This run uses the ASAP7 PDK with modified .lib files. The gates' delay, capacitance and power values were changed, so the results differ from those of the original ASAP7. The other PDK files (.lef, .gds, wire RC) are unchanged.

## src/rtl/mac_pkg.sv

```systemverilog
// ---------------------------------------------------------------------------
// mac_pkg
// Shared definitions for the streaming dot-product MAC (mac_stream_dot):
//   - state_t       : controller states (accumulate, drain, hold result)
//   - cnt_width()   : accept-counter width for a given vector length
//   - params_legal(): parameter legality check used by the top level
// ---------------------------------------------------------------------------
package mac_pkg;

    typedef enum logic [1:0] {
        ST_ACC   = 2'd0,   // accepting operand pairs
        ST_DRAIN = 2'd1,   // last product still in flight to the accumulator
        ST_HOLD  = 2'd2    // result presented, waiting for the consumer
    } state_t;

    // Counter must hold 0..len-1; a 1-bit counter is kept for len == 1 so
    // the vector never collapses to zero width.
    function automatic int cnt_width(input int len);
        return (len > 1) ? $clog2(len) : 1;
    endfunction

    function automatic bit params_legal(input int dw, input int len, input int acc_w);
        return (dw >= 2) && (dw <= 16) &&
               (len >= 1) && (len <= 256) &&
               (acc_w >= 2 * dw);
    endfunction

endpackage

```

## src/rtl/mac_mult_stage.sv

```systemverilog
// ---------------------------------------------------------------------------
// mac_mult_stage
// Registered unsigned DW x DW multiplier with a valid bit.
// Ports:
//   clk, rst_n  : clock, synchronous active-low reset
//   clear       : synchronous flush of the product register and valid bit
//   load        : an operand pair is accepted this cycle
//   a, b        : unsigned operands (DW bits)
//   p           : registered product (2*DW bits)
//   p_valid     : p holds a product accepted on the previous edge
// ---------------------------------------------------------------------------
module mac_mult_stage #(
    parameter int DW = 4
) (
    input  logic              clk,
    input  logic              rst_n,
    input  logic              clear,
    input  logic              load,
    input  logic [DW-1:0]     a,
    input  logic [DW-1:0]     b,
    output logic [2*DW-1:0]   p,
    output logic              p_valid
);

    localparam int PW = 2 * DW;

    // NOTE: sequential state is always written with <= so every register
    // samples the pre-edge values of its inputs, independent of block order.
    always_ff @(posedge clk) begin
        if (!rst_n || clear) begin
            p       <= '0;
            p_valid <= 1'b0;
        end else begin
            p_valid <= load;
            if (load) begin
                p <= PW'(a) * PW'(b);
            end
        end
    end

endmodule

```

## src/rtl/mac_stream_dot.sv

```systemverilog
// ---------------------------------------------------------------------------
// mac_stream_dot
// Streaming multiply-accumulate: accepts LEN (w, x) pairs over a valid/ready
// handshake, sums their unsigned products into one ACC_W-bit result and
// presents it on an output valid/ready handshake.
//
// Optional feature macro: MAC_SATURATE_EN
//   defined   : on overflow the accumulator clamps to all-ones and stays there
//               for the rest of the result
//   undefined : the accumulator wraps modulo 2^ACC_W
//   ovf is set on the first carry out of ACC_W in either build.
//
// Ports:
//   clk, rst_n : clock, synchronous active-low reset
//   clear      : synchronous abort of partial sum and pending result
//   in_valid   : operand pair valid          in_ready : pair accepted this cycle
//   w, x       : unsigned operands (DW bits)
//   out_valid  : result valid                out_ready: consumer takes result
//   out_data   : dot-product (ACC_W bits)    ovf      : result overflowed
// All outputs are decoded from registers only.
// ---------------------------------------------------------------------------
module mac_stream_dot
    import mac_pkg::*;
#(
    parameter int DW    = 4,
    parameter int LEN   = 4,
    parameter int ACC_W = 10
) (
    input  logic             clk,
    input  logic             rst_n,
    input  logic             clear,
    input  logic             in_valid,
    output logic             in_ready,
    input  logic [DW-1:0]    w,
    input  logic [DW-1:0]    x,
    output logic             out_valid,
    input  logic             out_ready,
    output logic [ACC_W-1:0] out_data,
    output logic             ovf
);

    localparam int            PW         = 2 * DW;
    localparam int            CW         = cnt_width(LEN);
    localparam logic [CW-1:0] CNT_LAST   = CW'(LEN - 1);
    localparam bit            PARAMS_OK  = params_legal(DW, LEN, ACC_W);

    generate
        if (!PARAMS_OK) begin : g_param_check
            $error("mac_stream_dot: illegal DW/LEN/ACC_W combination");
        end
    endgenerate

    state_t            state;
    state_t            state_next;
    logic [CW-1:0]     cnt;
    logic [ACC_W-1:0]  acc;
    logic              ovf_r;
    logic              accept;
    logic              last_accept;
    logic              take;
    logic [PW-1:0]     prod;
    logic              prod_valid;
    logic [ACC_W:0]    sum;
    logic              carry;

    assign in_ready    = (state == ST_ACC);
    assign out_valid   = (state == ST_HOLD);
    assign out_data    = acc;
    assign ovf         = ovf_r;

    assign accept      = in_valid && in_ready;
    assign last_accept = accept && (cnt == CNT_LAST);
    assign take        = out_valid && out_ready;

    mac_mult_stage #(
        .DW (DW)
    ) u_mult (
        .clk     (clk),
        .rst_n   (rst_n),
        .clear   (clear),
        .load    (accept),
        .a       (w),
        .b       (x),
        .p       (prod),
        .p_valid (prod_valid)
    );

    // One extra bit on the adder exposes the carry out of ACC_W.
    assign sum   = {1'b0, acc} + {{(ACC_W + 1 - PW){1'b0}}, prod};
    assign carry = sum[ACC_W];

    // NOTE: next_state gets its default before the case so no path through
    // the block leaves it unassigned, which would otherwise infer a latch.
    always_comb begin
        state_next = state;
        unique case (state)
            ST_ACC:   if (last_accept) state_next = ST_DRAIN;
            ST_DRAIN: state_next = ST_HOLD;
            ST_HOLD:  if (out_ready) state_next = ST_ACC;
            default:  state_next = ST_ACC;
        endcase
    end

    // NOTE: reset is synchronous and folded together with clear; rst_n is
    // listed first so it wins regardless of clear.
    always_ff @(posedge clk) begin
        if (!rst_n || clear) begin
            state <= ST_ACC;
        end else begin
            state <= state_next;
        end
    end

    always_ff @(posedge clk) begin
        if (!rst_n || clear) begin
            cnt <= '0;
        end else if (accept) begin
            cnt <= last_accept ? '0 : cnt + 1'b1;
        end
    end

    // The final product lands during DRAIN, so a product and the output
    // handshake never arrive on the same edge.
    always_ff @(posedge clk) begin
        if (!rst_n || clear) begin
            acc   <= '0;
            ovf_r <= 1'b0;
        end else if (take) begin
            acc   <= '0;
            ovf_r <= 1'b0;
        end else if (prod_valid) begin
            ovf_r <= ovf_r | carry;
`ifdef MAC_SATURATE_EN
            // Once clamped, stay at full scale even if later adds fit.
            acc   <= (carry || ovf_r) ? '1 : sum[ACC_W-1:0];
`else
            acc   <= sum[ACC_W-1:0];
`endif
        end
    end

endmodule
```

## config.mk

```make
export PLATFORM = asap7
export DESIGN_NAME = mac_stream_dot
export DESIGN_NICKNAME = d
export VERILOG_FILES = /design/src/rtl/mac_pkg.sv /design/src/rtl/mac_mult_stage.sv /design/src/rtl/mac_stream_dot.sv
export SDC_FILE = /design/constraint.sdc
export NUM_CORES = 1
export LEC_CHECK = 0
export BUFFER_PORTS_ARGS = -buffer_cell BUFx2_ASAP7_75t_R
export CORE_MARGIN = 1.5
export CORE_UTILIZATION = 45
export CORNER = WC
export DETAILED_ROUTE_END_ITERATION = 7
export GPL_TIMING_DRIVEN = 0
export PLACE_DENSITY = 0.68
export SYNTH_ARGS = -nofsm -noshare
export SYNTH_HDL_FRONTEND = slang
export SYNTH_HIERARCHICAL = 1
export SYNTH_MINIMUM_KEEP_SIZE = 0
export SYNTH_SLANG_ARGS = --single-unit
export WC_NLDM_LIB_FILES = /design/modified/asap7sc7p5t_AO_RVT_SS_nldm_211120.lib /design/modified/asap7sc7p5t_INVBUF_RVT_SS_nldm_220122.lib /design/modified/asap7sc7p5t_OA_RVT_SS_nldm_211120.lib /design/modified/asap7sc7p5t_SIMPLE_RVT_SS_nldm_211120.lib /design/modified/asap7sc7p5t_SEQ_RVT_SS_nldm_220123.lib
```

## constraint.sdc

```tcl
# times in ps, capacitances in fF
create_clock -name clk -period 1070 [get_ports clk]
set_input_delay 267.5 -clock clk [delete_from_list [all_inputs] [get_ports clk]]
set_output_delay 267.5 -clock clk [all_outputs]
set_load 2 [all_outputs]
```

## asap7_excerpts/config.mk

```make
# Some lines of asap7/config.mk
# A value set with ?= is a default, which the design's own settings replace.
export DONT_USE_CELLS          = *x1p*_ASAP7* *xp*_ASAP7*
export DONT_USE_CELLS          += SDF* ICG*
export IO_PLACER_H             ?= M4
export IO_PLACER_V             ?= M5
export MIN_ROUTING_LAYER       ?= M2
export MIN_CLK_ROUTING_LAYER   ?= M4
export MAX_ROUTING_LAYER       ?= M7
```

## asap7_excerpts/tech.lef

```lef
# Some lines of asap7/lef/asap7_tech_1x_201209.lef
LAYER M2
  TYPE ROUTING ;
  DIRECTION HORIZONTAL ;
  WIDTH 0.018 ;
  PITCH 0.045 0.036 ;
END M2
LAYER M3
  TYPE ROUTING ;
  DIRECTION VERTICAL ;
  PITCH 0.036 ;
  WIDTH 0.018 ;
END M3
LAYER M4
  TYPE ROUTING ;
  DIRECTION HORIZONTAL ;
  PITCH 0.048 ;
  WIDTH 0.024 ;
END M4
LAYER M5
  TYPE ROUTING ;
  DIRECTION VERTICAL ;
  PITCH 0.048 ;
  WIDTH 0.024 ;
END M5
LAYER M6
  TYPE ROUTING ;
  DIRECTION HORIZONTAL ;
  PITCH 0.064 ;
  WIDTH 0.032 ;
END M6
LAYER M7
  TYPE ROUTING ;
  DIRECTION VERTICAL ;
  PITCH 0.064 ;
  WIDTH 0.032 ;
  TYPE ROUTING ;
  DIRECTION VERTICAL ;
END M7
# Some lines of asap7/lef/asap7sc7p5t_28_R_1x_220121a.lef
SITE asap7sc7p5t
  CLASS CORE ;
  SIZE 0.054 BY 0.270 ;
END asap7sc7p5t
```

## asap7_excerpts/setRC.tcl

```tcl
# Some lines of asap7/setRC.tcl
# kohm/um and fF/um, for estimates until the routed wires are extracted.
set_layer_rc -layer M2 -resistance 4.62311E-02 -capacitance 1.84542E-01
set_layer_rc -layer M3 -resistance 3.63251E-02 -capacitance 1.53955E-01
set_layer_rc -layer M4 -resistance 2.03083E-02 -capacitance 1.89434E-01
set_layer_rc -layer M5 -resistance 1.93005E-02 -capacitance 1.71593E-01
set_layer_rc -layer M6 -resistance 1.18619E-02 -capacitance 1.76146E-01
set_layer_rc -layer M7 -resistance 1.25311E-02 -capacitance 1.47030E-01
set_wire_rc -signal -resistance 3.23151E-02 -capacitance 1.73323E-01
set_wire_rc -clock -resistance 5.13971E-02 -capacitance 1.44549E-01
```

## asap7_excerpts/modified/cells.lib

```liberty
/* Modified .lib (not the original ASAP7 values) */
/* Excerpt of the modified library that the flow read. Cells: for some kinds of gate, the type with
   the most instances after synthesis (run 1). Some cells of the worst setup path after layout (run
   1) are included. Delay tables are given for some arcs of that path, cut to the rows and columns
   near its slews and loads. Of an arc's conditions, only those that set its delay on the path are
   kept. Further tables are examples, with their first few index points only. All files have the
   units and conditions of the first. Everything else is left out. */
/* /design/modified/asap7sc7p5t_AO_RVT_SS_nldm_211120.lib (modified) */
library (asap7sc7p5t_AO_RVT_SS_nldm_211120) {
  delay_model : table_lookup;
  capacitive_load_unit (1,ff);
  leakage_power_unit : "1pW";
  time_unit : "1ps";
  voltage_unit : "1V";
  input_threshold_pct_fall : 50;
  input_threshold_pct_rise : 50;
  nom_voltage : 0.63;
  output_threshold_pct_fall : 50;
  output_threshold_pct_rise : 50;
  slew_lower_threshold_pct_fall : 10;
  slew_lower_threshold_pct_rise : 10;
  slew_upper_threshold_pct_fall : 90;
  slew_upper_threshold_pct_rise : 90;
  lu_table_template (delay_template_7x7_x1) {
    variable_1 : input_net_transition;
    variable_2 : total_output_net_capacitance;
  }
  cell (AO21x1_ASAP7_75t_R) {
    area : 0.08748;
    leakage_power () {
      value : 3957.01;
    }
    pin (Y) {
      direction : output;
      function : "(A1 * A2) + (B)";
      max_capacitance : 46.08;
      timing () {
        related_pin : "A1";
        timing_sense : positive_unate;
        timing_type : combinational;
        cell_rise (delay_template_7x7_x1) {
          index_1 ("5, 10");
          index_2 ("0.72, 1.44, 2.88");
          values ( \
            "28.7006, 34.8079, 46.0599", \
            "30.1693, 36.2802, 47.5305" \
          );
        }
      }
    }
    pin (A1) {
      direction : input;
      capacitance : 0.499071;
    }
    pin (A2) {
      direction : input;
      capacitance : 0.512404;
    }
    pin (B) {
      direction : input;
      capacitance : 0.513267;
    }
  }
}
/* /design/modified/asap7sc7p5t_INVBUF_RVT_SS_nldm_220122.lib (modified) */
library (asap7sc7p5t_INVBUF_RVT_SS_nldm_211120) {
  lu_table_template (delay_template_7x7_x1) {
    variable_1 : input_net_transition;
    variable_2 : total_output_net_capacitance;
  }
  cell (BUFx2_ASAP7_75t_R) {
    area : 0.0729;
    leakage_power () {
      value : 4601.6;
    }
    pin (Y) {
      direction : output;
      function : "A";
      max_capacitance : 92.16;
      timing () {
        related_pin : "A";
        timing_sense : positive_unate;
        timing_type : combinational;
        cell_rise (delay_template_7x7_x1) {
          index_1 ("5, 10, 20");
          index_2 ("2.88, 5.76, 11.52");
          values ( \
            "53.4686, 70.8577, 104.485", \
            "56.9261, 74.1362, 107.911", \
            "63.3067, 80.7118, 114.354" \
          );
        }
      }
    }
    pin (A) {
      direction : input;
      capacitance : 0.511565;
    }
  }
  cell (INVx1_ASAP7_75t_R) {
    area : 0.04374;
    leakage_power () {
      value : 968.806;
    }
    pin (Y) {
      direction : output;
      function : "!A";
      max_capacitance : 46.08;
      timing () {
        related_pin : "A";
        timing_sense : negative_unate;
        timing_type : combinational;
        cell_fall (delay_template_7x7_x1) {
          index_1 ("160, 320");
          index_2 ("0.72, 1.44");
          values ( \
            "42.9434, 57.4694", \
            "57.4794, 77.9449" \
          );
        }
      }
    }
    pin (A) {
      direction : input;
      capacitance : 0.71767;
    }
  }
}
/* /design/modified/asap7sc7p5t_OA_RVT_SS_nldm_211120.lib (modified) */
library (asap7sc7p5t_OA_RVT_SS_nldm_211120) {
  lu_table_template (delay_template_7x7_x1) {
    variable_1 : input_net_transition;
    variable_2 : total_output_net_capacitance;
  }
  cell (OA211x2_ASAP7_75t_R) {
    area : 0.11664;
    leakage_power () {
      value : 3569.1;
    }
    pin (Y) {
      direction : output;
      function : "(A1 * B * C) + (A2 * B * C)";
      max_capacitance : 92.16;
      timing () {
        related_pin : "A2";
        timing_sense : positive_unate;
        timing_type : combinational;
        cell_rise (delay_template_7x7_x1) {
          index_1 ("20, 40, 80");
          index_2 ("1.44, 2.88");
          values ( \
            "44.4489, 51.3768", \
            "51.1707, 58.0801", \
            "62.4211, 69.4793" \
          );
        }
      }
    }
    pin (A1) {
      direction : input;
      capacitance : 0.479669;
    }
    pin (A2) {
      direction : input;
      capacitance : 0.510287;
    }
    pin (B) {
      direction : input;
      capacitance : 0.386839;
    }
    pin (C) {
      direction : input;
      capacitance : 0.397665;
    }
  }
}
/* /design/modified/asap7sc7p5t_SIMPLE_RVT_SS_nldm_211120.lib (modified) */
library (asap7sc7p5t_SIMPLE_RVT_SS_nldm_211120) {
  lu_table_template (delay_template_7x7_x1) {
    variable_1 : input_net_transition;
    variable_2 : total_output_net_capacitance;
  }
  power_lut_template (power_template_7x7_x1) {
    variable_1 : input_transition_time;
    variable_2 : total_output_net_capacitance;
  }
  cell (AND2x2_ASAP7_75t_R) {
    area : 0.08748;
    leakage_power () {
      value : 3184.43;
    }
    pin (Y) {
      direction : output;
      function : "(A * B)";
      max_capacitance : 92.16;
      timing () {
        related_pin : "A";
        timing_sense : positive_unate;
        timing_type : combinational;
        cell_rise (delay_template_7x7_x1) {
          index_1 ("5, 10, 20");
          index_2 ("1.44, 2.88, 5.76");
          values ( \
            "28.3316, 34.0124, 44.018", \
            "29.7593, 35.4373, 45.4499", \
            "32.3821, 38.0424, 48.0519" \
          );
        }
      }
      internal_power () {
        related_pin : "B";
        rise_power (power_template_7x7_x1) {
          index_1 ("5, 10, 20");
          index_2 ("1.44, 2.88, 5.76");
          values ( \
            "0.108301, 0.11302, 0.117211", \
            "0.106977, 0.111383, 0.115689", \
            "0.104207, 0.108288, 0.112354" \
          );
        }
      }
    }
    pin (A) {
      direction : input;
      capacitance : 0.389322;
    }
    pin (B) {
      direction : input;
      capacitance : 0.426638;
    }
  }
  cell (FAx1_ASAP7_75t_R) {
    area : 0.20412;
    pin (CON) {
      direction : output;
      function : "(!A * !B) + (!A * !CI) + (!B * !CI)";
      max_capacitance : 46.08;
      timing () {
        related_pin : "CI";
        timing_sense : negative_unate;
        timing_type : combinational;
        when : "(!A * B)";
        cell_rise (delay_template_7x7_x1) {
          index_1 ("40, 80");
          index_2 ("2.88, 5.76, 11.52");
          values ( \
            "68.3778, 106.249, 181.913", \
            "81.1507, 119.382, 195.059" \
          );
        }
      }
    }
    pin (SN) {
      direction : output;
      function : "(A * B * !CI) + (A * !B * CI) + (!A * B * CI) + (!A * !B * !CI)";
      max_capacitance : 46.08;
    }
    pin (A) {
      direction : input;
      capacitance : 1.41239;
    }
    pin (B) {
      direction : input;
      capacitance : 1.54541;
    }
    pin (CI) {
      direction : input;
      capacitance : 1.17272;
    }
  }
  cell (MAJx2_ASAP7_75t_R) {
    area : 0.13122;
    leakage_power () {
      value : 5085.33;
    }
    pin (Y) {
      direction : output;
      function : "(A * B) + (A * C) + (B * C)";
      max_capacitance : 92.16;
    }
    pin (A) {
      direction : input;
      capacitance : 0.466939;
    }
    pin (B) {
      direction : input;
      capacitance : 0.878833;
    }
    pin (C) {
      direction : input;
      capacitance : 0.741402;
    }
  }
  cell (NAND2x1_ASAP7_75t_R) {
    area : 0.08748;
    leakage_power () {
      value : 1336.07;
    }
    pin (Y) {
      direction : output;
      function : "(!A) + (!B)";
      max_capacitance : 46.08;
      timing () {
        related_pin : "A";
        timing_sense : negative_unate;
        timing_type : combinational;
        cell_fall (delay_template_7x7_x1) {
          index_1 ("40, 80");
          index_2 ("1.44, 2.88, 5.76");
          values ( \
            "24.2239, 32.086, 46.008", \
            "31.0456, 40.6956, 56.8159" \
          );
        }
      }
      internal_power () {
        related_pin : "B";
        rise_power (power_template_7x7_x1) {
          index_1 ("5, 10, 20");
          index_2 ("0.72, 1.44");
          values ( \
            "0.0944487, 0.097403", \
            "0.0905697, 0.0942688", \
            "0.0875576, 0.0895529" \
          );
        }
      }
    }
    pin (A) {
      direction : input;
      capacitance : 0.860156;
    }
    pin (B) {
      direction : input;
      capacitance : 0.859733;
    }
  }
  cell (NOR2x1_ASAP7_75t_R) {
    area : 0.08748;
    leakage_power () {
      value : 3286.65;
    }
    pin (Y) {
      direction : output;
      function : "(!A * !B)";
      max_capacitance : 46.08;
      timing () {
        related_pin : "A";
        timing_sense : negative_unate;
        timing_type : combinational;
        cell_rise (delay_template_7x7_x1) {
          index_1 ("5, 10, 20");
          index_2 ("0.72, 1.44");
          values ( \
            "18.8253, 25.103", \
            "21.0287, 27.3529", \
            "24.843, 31.2144" \
          );
        }
      }
    }
    pin (A) {
      direction : input;
      capacitance : 1.07183;
    }
    pin (B) {
      direction : input;
      capacitance : 1.08945;
    }
  }
  cell (OR3x1_ASAP7_75t_R) {
    area : 0.08748;
    leakage_power () {
      value : 1934.8;
    }
    pin (Y) {
      direction : output;
      function : "(A) + (B) + (C)";
      max_capacitance : 46.08;
      timing () {
        related_pin : "A";
        timing_sense : positive_unate;
        timing_type : combinational;
        cell_rise (delay_template_7x7_x1) {
          index_1 ("5, 10");
          index_2 ("0.72, 1.44, 2.88");
          values ( \
            "32.3413, 40.5345, 56.2345", \
            "35.2733, 43.5068, 59.2806" \
          );
        }
      }
    }
    pin (A) {
      direction : input;
      capacitance : 0.669998;
    }
    pin (B) {
      direction : input;
      capacitance : 0.623302;
    }
    pin (C) {
      direction : input;
      capacitance : 0.623937;
    }
  }
  cell (XNOR2x2_ASAP7_75t_R) {
    area : 0.16038;
    leakage_power () {
      value : 4263.95;
    }
    pin (Y) {
      direction : output;
      function : "(A * B) + (!A * !B)";
      max_capacitance : 92.16;
      timing () {
        related_pin : "B";
        timing_sense : negative_unate;
        timing_type : combinational;
        when : "!A";
        cell_rise (delay_template_7x7_x1) {
          index_1 ("20, 40");
          index_2 ("1.44, 2.88");
          values ( \
            "76.7207, 85.2969", \
            "85.9447, 94.5355" \
          );
        }
      }
    }
    pin (A) {
      direction : input;
      capacitance : 0.938279;
    }
    pin (B) {
      direction : input;
      capacitance : 0.893143;
    }
  }
  cell (XOR2x2_ASAP7_75t_R) {
    area : 0.16038;
    pin (Y) {
      direction : output;
      function : "(A * !B) + (!A * B)";
      max_capacitance : 92.16;
      timing () {
        related_pin : "A";
        timing_sense : negative_unate;
        timing_type : combinational;
        when : "B";
        cell_fall (delay_template_7x7_x1) {
          index_1 ("80, 160");
          index_2 ("1.44, 2.88");
          values ( \
            "92.2616, 99.6797", \
            "109.001, 116.489" \
          );
        }
      }
    }
    pin (A) {
      direction : input;
      capacitance : 0.881145;
    }
    pin (B) {
      direction : input;
      capacitance : 0.937202;
    }
  }
}
/* /design/modified/asap7sc7p5t_SEQ_RVT_SS_nldm_220123.lib (modified) */
library (asap7sc7p5t_SEQ_RVT_SS_nldm_220123) {
  lu_table_template (delay_template_7x7) {
    variable_1 : input_net_transition;
    variable_2 : total_output_net_capacitance;
  }
  power_lut_template (passive_power_template_7x1) {
    variable_1 : input_transition_time;
  }
  cell (DFFHQNx1_ASAP7_75t_R) {
    area : 0.2916;
    leakage_power () {
      value : 6989.09;
    }
    pin (QN) {
      direction : output;
      function : "IQN";
      max_capacitance : 46.08;
      timing () {
        related_pin : "CLK";
        timing_sense : non_unate;
        timing_type : rising_edge;
        cell_rise (delay_template_7x7) {
          index_1 ("5, 10");
          index_2 ("0.72, 1.44, 2.88");
          values ( \
            "89.5616, 99.4951, 115.761", \
            "91.9107, 101.837, 118.111" \
          );
        }
      }
    }
    pin (CLK) {
      direction : input;
      capacitance : 0.549365;
      internal_power () {
        when : "(!D * !QN)";
        fall_power (passive_power_template_7x1) {
          index_1 ("5, 10, 20");
          values ( \
            "0.248216, 0.247059, 0.244806" \
          );
        }
      }
    }
    pin (D) {
      direction : input;
      capacitance : 0.645413;
    }
    ff (IQN,IQNN) {
      clocked_on : "CLK";
      next_state : "!D";
    }
  }
}
```

Results with the modified .lib:
# Use of the excerpt's cells after synthesis (run 1)
synth_cell_usage:
  columns: ["cell", "n", "area_um2"]
  rows:
  - ["INVx1", 36, 1.575]
  - ["DFFHQNx1", 24, 6.998]
  - ["AND2x2", 24, 2.100]
  - ["NAND2x1", 24, 2.100]
  - ["AO21x1", 17, 1.487]
  - ["XNOR2x2", 13, 2.085]
  - ["OA211x2", 13, 1.516]
  - ["OR3x1", 11, 0.962]
  - ["NOR2x1", 8, 0.700]
  - ["MAJx2", 5, 0.656]
  - ["BUFx2", 5, 0.364]
  - ["FAx1", 4, 0.816]
  - ["XOR2x2", 3, 0.481]
  - ["types not in the excerpt (24)", 76, 9.419]
  - ["total", 263, 31.260]

# Worst setup path after layout (run 1), arc by arc
# Extracted parasitics: loads include the wires, and delays are computed at the effective capacitance, not at the whole load.
layout_path_start:
  path_kind: "input to register"
  port_arrival_ps: 267.5
layout_path_arcs:
  columns: ["cell", "arc", "edges", "wire_delay_in_ps", "in_slew_ps", "load_fF", "cell_delay_ps", "t_out_ps"]
  rows:
  - ["BUFx2", "A->Y", "rise->rise", 0.0, 0.1, 5.03, 63.0, 330.6]
  - ["NAND2x1", "A->Y", "rise->fall", 0.3, 76.7, 2.04, 34.3, 365.2]
  - ["XOR2x2", "A->Y", "fall->rise", 0.1, 37.0, 0.97, 91.5, 456.8]
  - ["XNOR2x2", "B->Y", "rise->fall", 0.1, 27.5, 1.27, 94.0, 550.9]
  - ["FAx1", "CI->SN", "fall->rise", 0.1, 29.4, 4.11, 155.5, 706.5]
  - ["INVx1", "A->Y", "rise->fall", 0.5, 208.7, 1.20, 58.1, 765.1]
  - ["FAx1", "CI->CON", "fall->rise", 0.1, 68.2, 3.26, 82.3, 847.5]
  - ["XOR2x2", "A->Y", "rise->fall", 0.1, 129.9, 0.85, 99.6, 947.3]
  - ["XNOR2x2", "B->Y", "fall->rise", 0.1, 28.9, 0.57, 75.6, 1023.0]
  - ["OA211x2", "A2->Y", "rise->rise", 0.0, 24.5, 0.68, 42.3, 1065.4]
layout_path_end:
  t_arrival_ps: 1065.4
  required_ps: 1192.1
  slack_ps: 126.7

Results with the modified .lib:
==> flow_metrics.py, run 1 <==
metrics = {
    "outcome": {
        "status": "finished, final reports clean",
    },
    "synthesis": {
        "synth_cells": 263,
        "synthFlopType": "DFFHQNx1",
        "ys_ff_latch": 24,
        "synth_area_um2": 31.26,
        "yosysUniqueCellTypes": 37,
        "yosysMostFrequentCell": "INVx1",
        "synthTopCellsByArea": "DFFHQNx1 22%, AND2x2 6.7%, NAND2x1 6.7%, XNOR2x2 6.7%, INVx1 5.0%",
        "synth_nets": 280,
        "yosysTopAreaCellShare": 0.2239,
        "syn_avg_cell_area_um2": 0.1189,
        "async_flop_share": 0,
        "synth_largest_area_cell": "DFFHQNx1",
        "ys_seq_area_frac": 0.2239,
        "ys_warn_count": 33,
        "synth_commonest_cells": "36 x INVx1, 24 x AND2x2, 24 x DFFHQNx1, 24 x NAND2x1, 17 x AO21x1",
    },
    "cts": {
        "cts-resized-gates": 0,
        "clk_path_buf_depth": 2,
        "h-tree-depth": 1,
        "clock_latency_ps": 148,
        "cts.sinks": 24,
        "path_clk_slew_ps": 131,
        "ctsHoldBuffers": 0,
        "cts_tree": "built",
        "cts_buffers": 3,
        "cts.root.buffer_cell": "BUFx2",
        "post-cts-setup-buffers": 0,
    },
    "power": {
        "total_power_w": 0.00003515,
        "power_leakage_nw": 817.8,
        "p_per_area_mw_per_mm2": 1009,
        "peakVddDrop_mv": 0.3869,
    },
    "worst_setup_path": {
        "path_buf_inv": 2,
        "slowest_stage": "FAx1",
        "crit_family": "XOR/XNOR gates",
        "end_kind": "flip-flop",
        "start_kind": "input port",
        "path_max_fanout": 6,
        "critPathKind": "in -> reg",
        "cp_data_arrival_time_ps": 1065,
        "critical-path-max-stage-delay_ps": 156,
        "path_cells": "BUFx2 -> NAND2x1 -> XOR2x2 -> XNOR2x2 -> FAx1 -> INVx1 -> FAx1 -> XOR2x2 -> XNOR2x2 -> OA211x2",
        "critPathRequiredTime_ps": 1192,
    },
    "die": {
        "row_count": 30,
        "coreArea_um2": 67.36,
        "io_pins": 26,
        "start_util": 0.4641,
        "die-area_um2": 128.5,
        "die_w_um": 11.33,
        "fp.dieH_um": 11.33,
    },
    "finish": {
        "instances_no_fill": 347,
        "final_util": 0.5171,
        "multiInputGateArea_um2": 21.35,
        "n_antenna_cell": 0,
        "area_growth_syn_to_layout_pct": 11.43,
        "final_layout_size_suffix_gt1_frac": 0.4216,
        "fill_cells": 370,
        "num-nets-final": 305,
        "regArea_um2": 6.998,
    },
    "sta": {
        "fin_crit_ps": 943.3,
        "max_slew_margin": 0.3477,
        "finalHoldViolations": 0,
        "whs_ps": 103.8,
        "tns_ps": 0,
        "tightestPinTransition_ps": 208.7,
        "slew_viol_final": 0,
        "clock_skew_ps": 16.77,
        "max_clock_freq_mhz": 1060,
        "fin_crit_sh": 0.8816,
        "rsz0062_at_grt": "false",
        "setup_viol": 0,
    },
    "routing": {
        "ant_nets": 0,
        "route.detailed.drc": 0,
        "vias": 2100,
        "wl_m3_um": 231,
        "post_drt_wl_per_cell_um": 1.366,
        "via_per_inst": 6.052,
        "drt_wl_total_um": 474,
        "m2Wirelength_um": 200,
        "wl_m4_um": 26,
        "routed.top_layer": "M5",
        "dr.pass1.iters": 2,
        "first_iter_violations": 53,
    },
    "placement": {
        "gp_congestion": 0.5185,
        "placed_cells": 343,
        "dp_hpwl_um": 402.6,
        "numPortBuffers": 20,
    },
    "global_route": {
        "grt_pass1_wl_um": 816,
        "grt_pass1_vias": 1967,
        "grt_overflow": 0,
        "grt_max_degree": 14,
        "grtUsageTotal": 0.04784,
    },
    "flow_run": {
        "drv_cap": 0,
    },
    "hold_path": {
        "hold_class": "reg -> reg",
    },
}
==> metrics by stage <==
step,instance area [um2],setup WS (ps)
CTS,34.83,124.3
detailed placement,34.47,-47.35
finish,34.83,126.7
floorplan,31.26,6.440
global placement,34.47,-42.80
global route,34.83,107.0
==> layout make-up <==
type,instances,share of cell area
multi-input cells,187,0.6128
flip-flops and latches,24,0.2009
inverters,41,0.05483
well taps,60,0.05023
repair buffers,20,0.04186
plain buffers,11,0.02888
clock buffers,4,0.01046
==> kinds of logic (layout without fill, tap and decap cells) <==
family	count (synthesis)	after routing	share of synthesized area
fa+ha+maj	9	9	0.04711
xor+xnor	20	20	0.1045
simple gates	93	93	0.2743
compound gates	65	65	0.2570
buf+inv	52	76	0.09328
flops	24	24	0.2239
==> final timing paths <==
kind,startpoint,to,slack [ps],cells after the start
min,ovf$_SDFFE_PP0P_,ovf$_SDFFE_PP0P_,104,1
max,w[0],u_mult/p[4]$_SDFFE_PP0P_,127,10
max reg2reg,state[0]$_SDFFE_PP0P_,u_mult/p[7]$_SDFFE_PP0P_,339,8
min reg2reg,ovf$_SDFFE_PP0P_,ovf$_SDFFE_PP0P_,104,1
==> power by group <==
group | switching (W) | internal [W]
combinational | 0.00000743 | 0.00000523
clock | 0.00000736 | 0.00000209
sequential | 0.000000263 | 0.0000120
total | 0.0000151 | 0.0000193
==> routing by layer <==
metal,up-vias,global-route usage
M1,907,-
M2,1115,0.1060
M3,62,0.09604
M4,16,0.01213
M5,0,0.01782
M6,0,0
M7,-,0
==> registers in the layout, summed over array words and instances, names as in the netlist <==
name            cells
ovf                 1
cnt                 2
u_mult/p            8
state               2
u_mult/p_valid      1
out_data           10
==> placed cells by master (no fill, tap or decap), types with 4 or more instances in the layout <==
master,synthesis,final
INVx1,36,36
BUFx2,5,28
AND2x2,24,24
NAND2x1,24,24
DFFHQNx1,24,24
AO21x1,17,17
XNOR2x2,13,13
OA211x2,13,13
OR3x1,11,11
AND3x1,9,9
OA21x2,9,9
AOI211x1,8,8
NOR2x1,8,8
OR2x2,7,7
MAJx2,5,5
NOR3x1,5,5
BUFx3,4,4
AOI21x1,4,4
FAx1,4,4
Note: power is estimated with default switching activity, not from simulation.
==> run 2: changes to the inputs <==
--- a/config.mk
+++ b/config.mk
@@ -11,7 +11,7 @@
 export CORNER = WC
 export DETAILED_ROUTE_END_ITERATION = 7
 export GPL_TIMING_DRIVEN = 0
-export PLACE_DENSITY = 0.68
+export PLACE_DENSITY = 0.67
 export SYNTH_ARGS = -nofsm -noshare
 export SYNTH_HDL_FRONTEND = slang
 export SYNTH_HIERARCHICAL = 1
Results with the modified .lib:
==> flow_metrics.py, run 2 (synthesized netlist as in run 1, its figures left out) <==
metrics = {
    "outcome": {
        "status": "finished, final reports clean",
    },
    "finish": {
        "largest_reg_flops": 10,
        "fill_cells": 370,
        "num-nets-final": 305,
        "area_growth_syn_to_layout_pct": 10.96,
        "final_util": 0.5149,
        "final_common_cell": "INVx1",
        "mostFrequentLayoutCells": "36 x INVx1, 28 x BUFx2, 24 x AND2x2, 24 x NAND2x1, 24 x DFFHQNx1",
        "regArea_um2": 6.998,
        "multiInputGateArea_um2": 21.35,
        "n_antenna_cell": 0,
        "final_layout_size_suffix_gt1_frac": 0.4196,
        "instances_no_fill": 346,
    },
    "sta": {
        "setup_slack_ps": 119.5,
        "rsz0062_at_grt": "false",
        "setup_viol": 0,
        "max_clock_freq_mhz": 1052,
        "max_slew_margin": 0.3421,
        "fin_crit_sh": 0.8883,
        "whs_ps": 104.2,
        "finalHoldViolations": 0,
        "clock_skew_ps": 15.92,
        "fin_crit_ps": 950.5,
        "slew_viol_final": 0,
        "tightestPinTransition_ps": 210.5,
    },
    "global_route": {
        "grt_max_degree": 13,
        "grtUsageTotal": 0.04745,
        "grt_pass1_vias": 1946,
        "grt_pass1_wl_um": 815,
        "grt_overflow": 0,
    },
    "worst_setup_path": {
        "path_cells": "BUFx2 -> NAND2x1 -> XOR2x2 -> XNOR2x2 -> FAx1 -> INVx1 -> FAx1 -> XOR2x2 -> XNOR2x2 -> OA211x2",
        "critPathKind": "in -> reg",
        "critPathRequiredTime_ps": 1190,
        "path_max_fanout": 6,
        "end_kind": "flip-flop",
        "critical-path-max-stage-delay_ps": 157,
        "slowest_stage": "FAx1",
        "crit_family": "XOR/XNOR gates",
        "cp_data_arrival_time_ps": 1070,
        "path_buf_inv": 2,
        "start_kind": "input port",
    },
    "cts": {
        "cts_tree": "built",
        "h-tree-depth": 1,
        "post-cts-setup-buffers": 0,
        "cts.sinks": 24,
        "cts-resized-gates": 0,
        "cts_buffers": 3,
        "path_clk_slew_ps": 124,
        "cts.root.buffer_cell": "BUFx2",
        "clock_latency_ps": 145,
        "ctsHoldBuffers": 0,
        "clk_path_buf_depth": 2,
    },
    "die": {
        "row_count": 30,
        "die_w_um": 11.33,
        "fp.dieH_um": 11.33,
        "die-area_um2": 128.5,
        "coreArea_um2": 67.36,
        "io_pins": 26,
        "start_util": 0.4641,
    },
    "placement": {
        "post-place-ws_ps": -50.18,
        "numPortBuffers": 20,
        "dp_hpwl_um": 400.8,
        "placed_cells": 343,
        "gp_congestion": 0.5210,
    },
    "routing": {
        "drt_wl_total_um": 480,
        "ant_nets": 0,
        "dr.pass1.iters": 2,
        "post_drt_wl_per_cell_um": 1.387,
        "first_iter_violations": 78,
        "via_per_inst": 6.087,
        "vias": 2106,
        "route.detailed.drc": 0,
    },
    "hold_path": {
        "hold_class": "reg -> reg",
    },
    "power": {
        "p_per_area_mw_per_mm2": 973.1,
        "peakVddDrop_mv": 0.3450,
        "power_leakage_nw": 810.9,
    },
    "flow_run": {
        "drv_cap": 0,
    },
}
[run 2: cell count changes in the layout (fill, tap and decap cells not counted), sizes merged]
cell	previous run	this run
BUF	35	34
[run 2: worst paths after layout]
kind | from | to | slack (ps) | depth (start not counted)
hold reg to reg | ovf$_SDFFE_PP0P_ | ovf$_SDFFE_PP0P_ | 104 | 1
setup reg to reg | state[0]$_SDFFE_PP0P_ | u_mult/p[7]$_SDFFE_PP0P_ | 340 | 8
hold / removal | ovf$_SDFFE_PP0P_ | ovf$_SDFFE_PP0P_ | 104 | 1
setup / recovery | w[0] | u_mult/p[4]$_SDFFE_PP0P_ | 120 | 10
[run 2: metrics by stage]
stage	TNS, ps	total power, W	area, um2
6_report	0	0.00003375	34.69
5_1_grt	0	0.00003541	34.69
4_1_cts	0	0.00003415	34.69
3_5_place_dp	-79.64	0.00002605	34.47
3_3_place_gp	-66.29	0.00002596	34.47
2_1_floorplan	0	0.00002443	31.26
[run 2: report_power, final]
part,total (W),switching (W),leakage [nW],internal [W]
clock network,0.00000809,0.00000697,6.90,0.00000111
registers,0.0000123,0.000000262,137,0.0000119
logic,0.0000133,0.00000743,667,0.00000523
total,0.0000338,0.0000147,811,0.0000183
[run 2: metal layers]
metal	up-vias	global-route usage	routed length [um]
M1	906	-	-
M2	1114	0.1086	205
M3	70	0.09531	238
M4	16	0.01117	23
M5	0	0.01452	12
M6	0	0	0
M7	-	0	0
[run 2: area by class of cell]
class                           count  share of cell area
Timing Repair Buffer               20             0.04203
Buffer                             11             0.02900
Inverter                           41             0.05507
Clock buffer                        3            0.006305
Multi-Input combinational cell    187              0.6154
Sequential cell                    24              0.2018
Tap cell                           60             0.05044
==> run 3: changes to the inputs <==
--- a/config.mk
+++ b/config.mk
@@ -6,12 +6,14 @@
 export NUM_CORES = 1
 export LEC_CHECK = 0
 export BUFFER_PORTS_ARGS = -buffer_cell BUFx2_ASAP7_75t_R
+export CELL_PAD_IN_SITES_DETAIL_PLACEMENT = 1
+export CELL_PAD_IN_SITES_GLOBAL_PLACEMENT = 1
 export CORE_MARGIN = 1.5
-export CORE_UTILIZATION = 45
+export CORE_UTILIZATION = 42
 export CORNER = WC
 export DETAILED_ROUTE_END_ITERATION = 7
 export GPL_TIMING_DRIVEN = 0
-export PLACE_DENSITY = 0.67
+export PLACE_DENSITY = 0.77
 export SYNTH_ARGS = -nofsm -noshare
 export SYNTH_HDL_FRONTEND = slang
 export SYNTH_HIERARCHICAL = 1
Results with the modified .lib:
==> flow_metrics.py, run 3 (synthesized netlist as in run 1, its figures left out) <==
metrics = {
    "finish": {
        "instances_no_fill": 349,
        "regArea_um2": 6.998,
        "num-nets-final": 305,
        "area_growth_syn_to_layout_pct": 11.61,
        "n_antenna_cell": 0,
        "multiInputGateArea_um2": 21.35,
        "largest_reg_flops": 10,
        "final_common_cell": "INVx1",
        "mostFrequentLayoutCells": "36 x INVx1, 28 x BUFx2, 24 x AND2x2, 24 x NAND2x1, 24 x DFFHQNx1",
        "final_util": 0.4855,
        "final_layout_size_suffix_gt1_frac": 0.4216,
        "fill_cells": 528,
    },
    "routing": {
        "vias": 2129,
        "drt_wl_total_um": 526,
        "dr.pass1.iters": 2,
        "wl_m3_um": 273,
        "first_iter_violations": 86,
        "post_drt_wl_per_cell_um": 1.507,
        "m2Wirelength_um": 217,
        "route.detailed.drc": 0,
        "wl_m4_um": 18,
        "ant_nets": 0,
        "via_per_inst": 6.100,
    },
    "sta": {
        "tightestPinTransition_ps": 215.3,
        "slew_viol_final": 0,
        "fin_crit_ps": 956.8,
        "max_slew_margin": 0.3273,
        "max_clock_freq_mhz": 1045,
        "rsz0062_at_grt": "false",
        "finalHoldViolations": 0,
        "setup_viol": 0,
        "fin_crit_sh": 0.8942,
        "clock_skew_ps": 20.01,
    },
    "placement": {
        "placed_cells": 345,
        "numPortBuffers": 20,
        "gp_congestion": 0.5183,
        "dp_hpwl_um": 451.7,
    },
    "worst_setup_path": {
        "reg2reg_slack_ps": 326,
        "critPathKind": "in -> reg",
        "cp.depth": 10,
        "critical-path-max-stage-delay_ps": 160,
        "r2r-end": "u_mult/p[7]$_SDFFE_PP0P_",
        "path_max_fanout": 6,
        "slowest_stage": "FAx1",
        "cp_data_arrival_time_ps": 1077,
        "path_cells": "BUFx2 -> NAND2x1 -> XOR2x2 -> XNOR2x2 -> FAx1 -> INVx1 -> FAx1 -> XOR2x2 -> XNOR2x2 -> OA211x2",
        "critPathRequiredTime_ps": 1190,
        "end_kind": "flip-flop",
        "crit_family": "XOR/XNOR gates",
        "ff2ff_path_depth": 8,
        "reg2reg_from": "state[0]$_SDFFE_PP0P_",
        "path_buf_inv": 2,
        "start_kind": "input port",
    },
    "global_route": {
        "grt_max_degree": 14,
        "grtUsageTotal": 0.04932,
        "grt_pass1_vias": 2154,
        "grt_overflow": 0,
        "grt_pass1_wl_um": 910,
    },
    "power": {
        "power_leakage_nw": 817.8,
        "peakVddDrop_mv": 0.3235,
        "p_per_area_mw_per_mm2": 1018,
    },
    "cts": {
        "cts_tree": "built",
        "path_clk_slew_ps": 144,
        "cts.root.buffer_cell": "BUFx2",
        "clock_latency_ps": 153,
        "cts-resized-gates": 0,
        "h-tree-depth": 1,
        "clk_path_buf_depth": 2,
        "cts.sinks": 24,
        "ctsHoldBuffers": 0,
        "cts_buffers": 3,
        "post-cts-setup-buffers": 0,
    },
    "die": {
        "die-area_um2": 135.2,
        "die_w_um": 11.63,
        "coreArea_um2": 71.86,
        "row_count": 31,
        "fp.dieH_um": 11.63,
        "start_util": 0.4350,
        "io_pins": 26,
    },
    "hold_path": {
        "min_to": "ovf$_SDFFE_PP0P_",
        "hold_class": "reg -> reg",
        "hold-path-cell-count": 1,
        "min_from": "ovf$_SDFFE_PP0P_",
    },
    "outcome": {
        "status": "finished, final reports clean",
    },
    "flow_run": {
        "drv_cap": 0,
    },
}
[run 3: cell count changes in the layout (fill, tap and decap cells not counted)]
cell    previous run  this run
BUFx6f             2         3
[run 3: per-stage QoR]
stage / area [um2] / total power [W] / worst slack [ps] / TNS (ps) / hold WS (ps)
after floorplan: 31.26 / 0.00002443 / 6.440 / 0 / 102.0
after global placement: 34.53 / 0.00002603 / -48.34 / -75.41 / 105.3
after detailed placement: 34.53 / 0.00002620 / -60.12 / -97.84 / 106.8
after CTS: 34.89 / 0.00003590 / 112.5 / 0 / 105.2
after global routing: 34.89 / 0.00003722 / 87.42 / 0 / 109.7
final: 34.89 / 0.00003552 / 113.2 / 0 / 104.3
[run 3: layout make-up]
class                   count  share of cell area
multi-input cells         187              0.6118
flip-flops and latches     24              0.2006
inverters                  41             0.05474
well taps                  62             0.05182
repair buffers             20             0.04179
plain buffers              11             0.02883
clock buffers               4             0.01045
[run 3: worst max path at each step]
stage / startpoint / end / slack [ps]
after global routing: w[0] / u_mult/p[4]$_SDFFE_PP0P_ / 87
final: w[0] / u_mult/p[4]$_SDFFE_PP0P_ / 113
after global placement: w[0] / u_mult/p[4]$_SDFFE_PP0P_ / -48
after floorplan: x[3] / u_mult/p[4]$_SDFFE_PP0P_ / 6
after detailed placement: w[0] / u_mult/p[4]$_SDFFE_PP0P_ / -60
after CTS: w[0] / u_mult/p[4]$_SDFFE_PP0P_ / 113
[run 3: metal layers]
metal | GRT usage | vias to the layer above | part of all wire
M7 | 0 | - | 0
M6 | 0 | 0 | 0
M5 | 0.01698 | 0 | 0.032
M4 | 0.007934 | 16 | 0.034
M3 | 0.1102 | 43 | 0.52
M2 | 0.1016 | 1161 | 0.41
M1 | - | 909 | -
[run 3: power by group]
group | total, W | internal [W] | switching (W)
Clock | 0.00000969 | 0.00000209 | 0.00000759
Combinational | 0.0000135 | 0.00000524 | 0.00000755
Sequential | 0.0000124 | 0.0000120 | 0.000000267
Total | 0.0000355 | 0.0000193 | 0.0000154
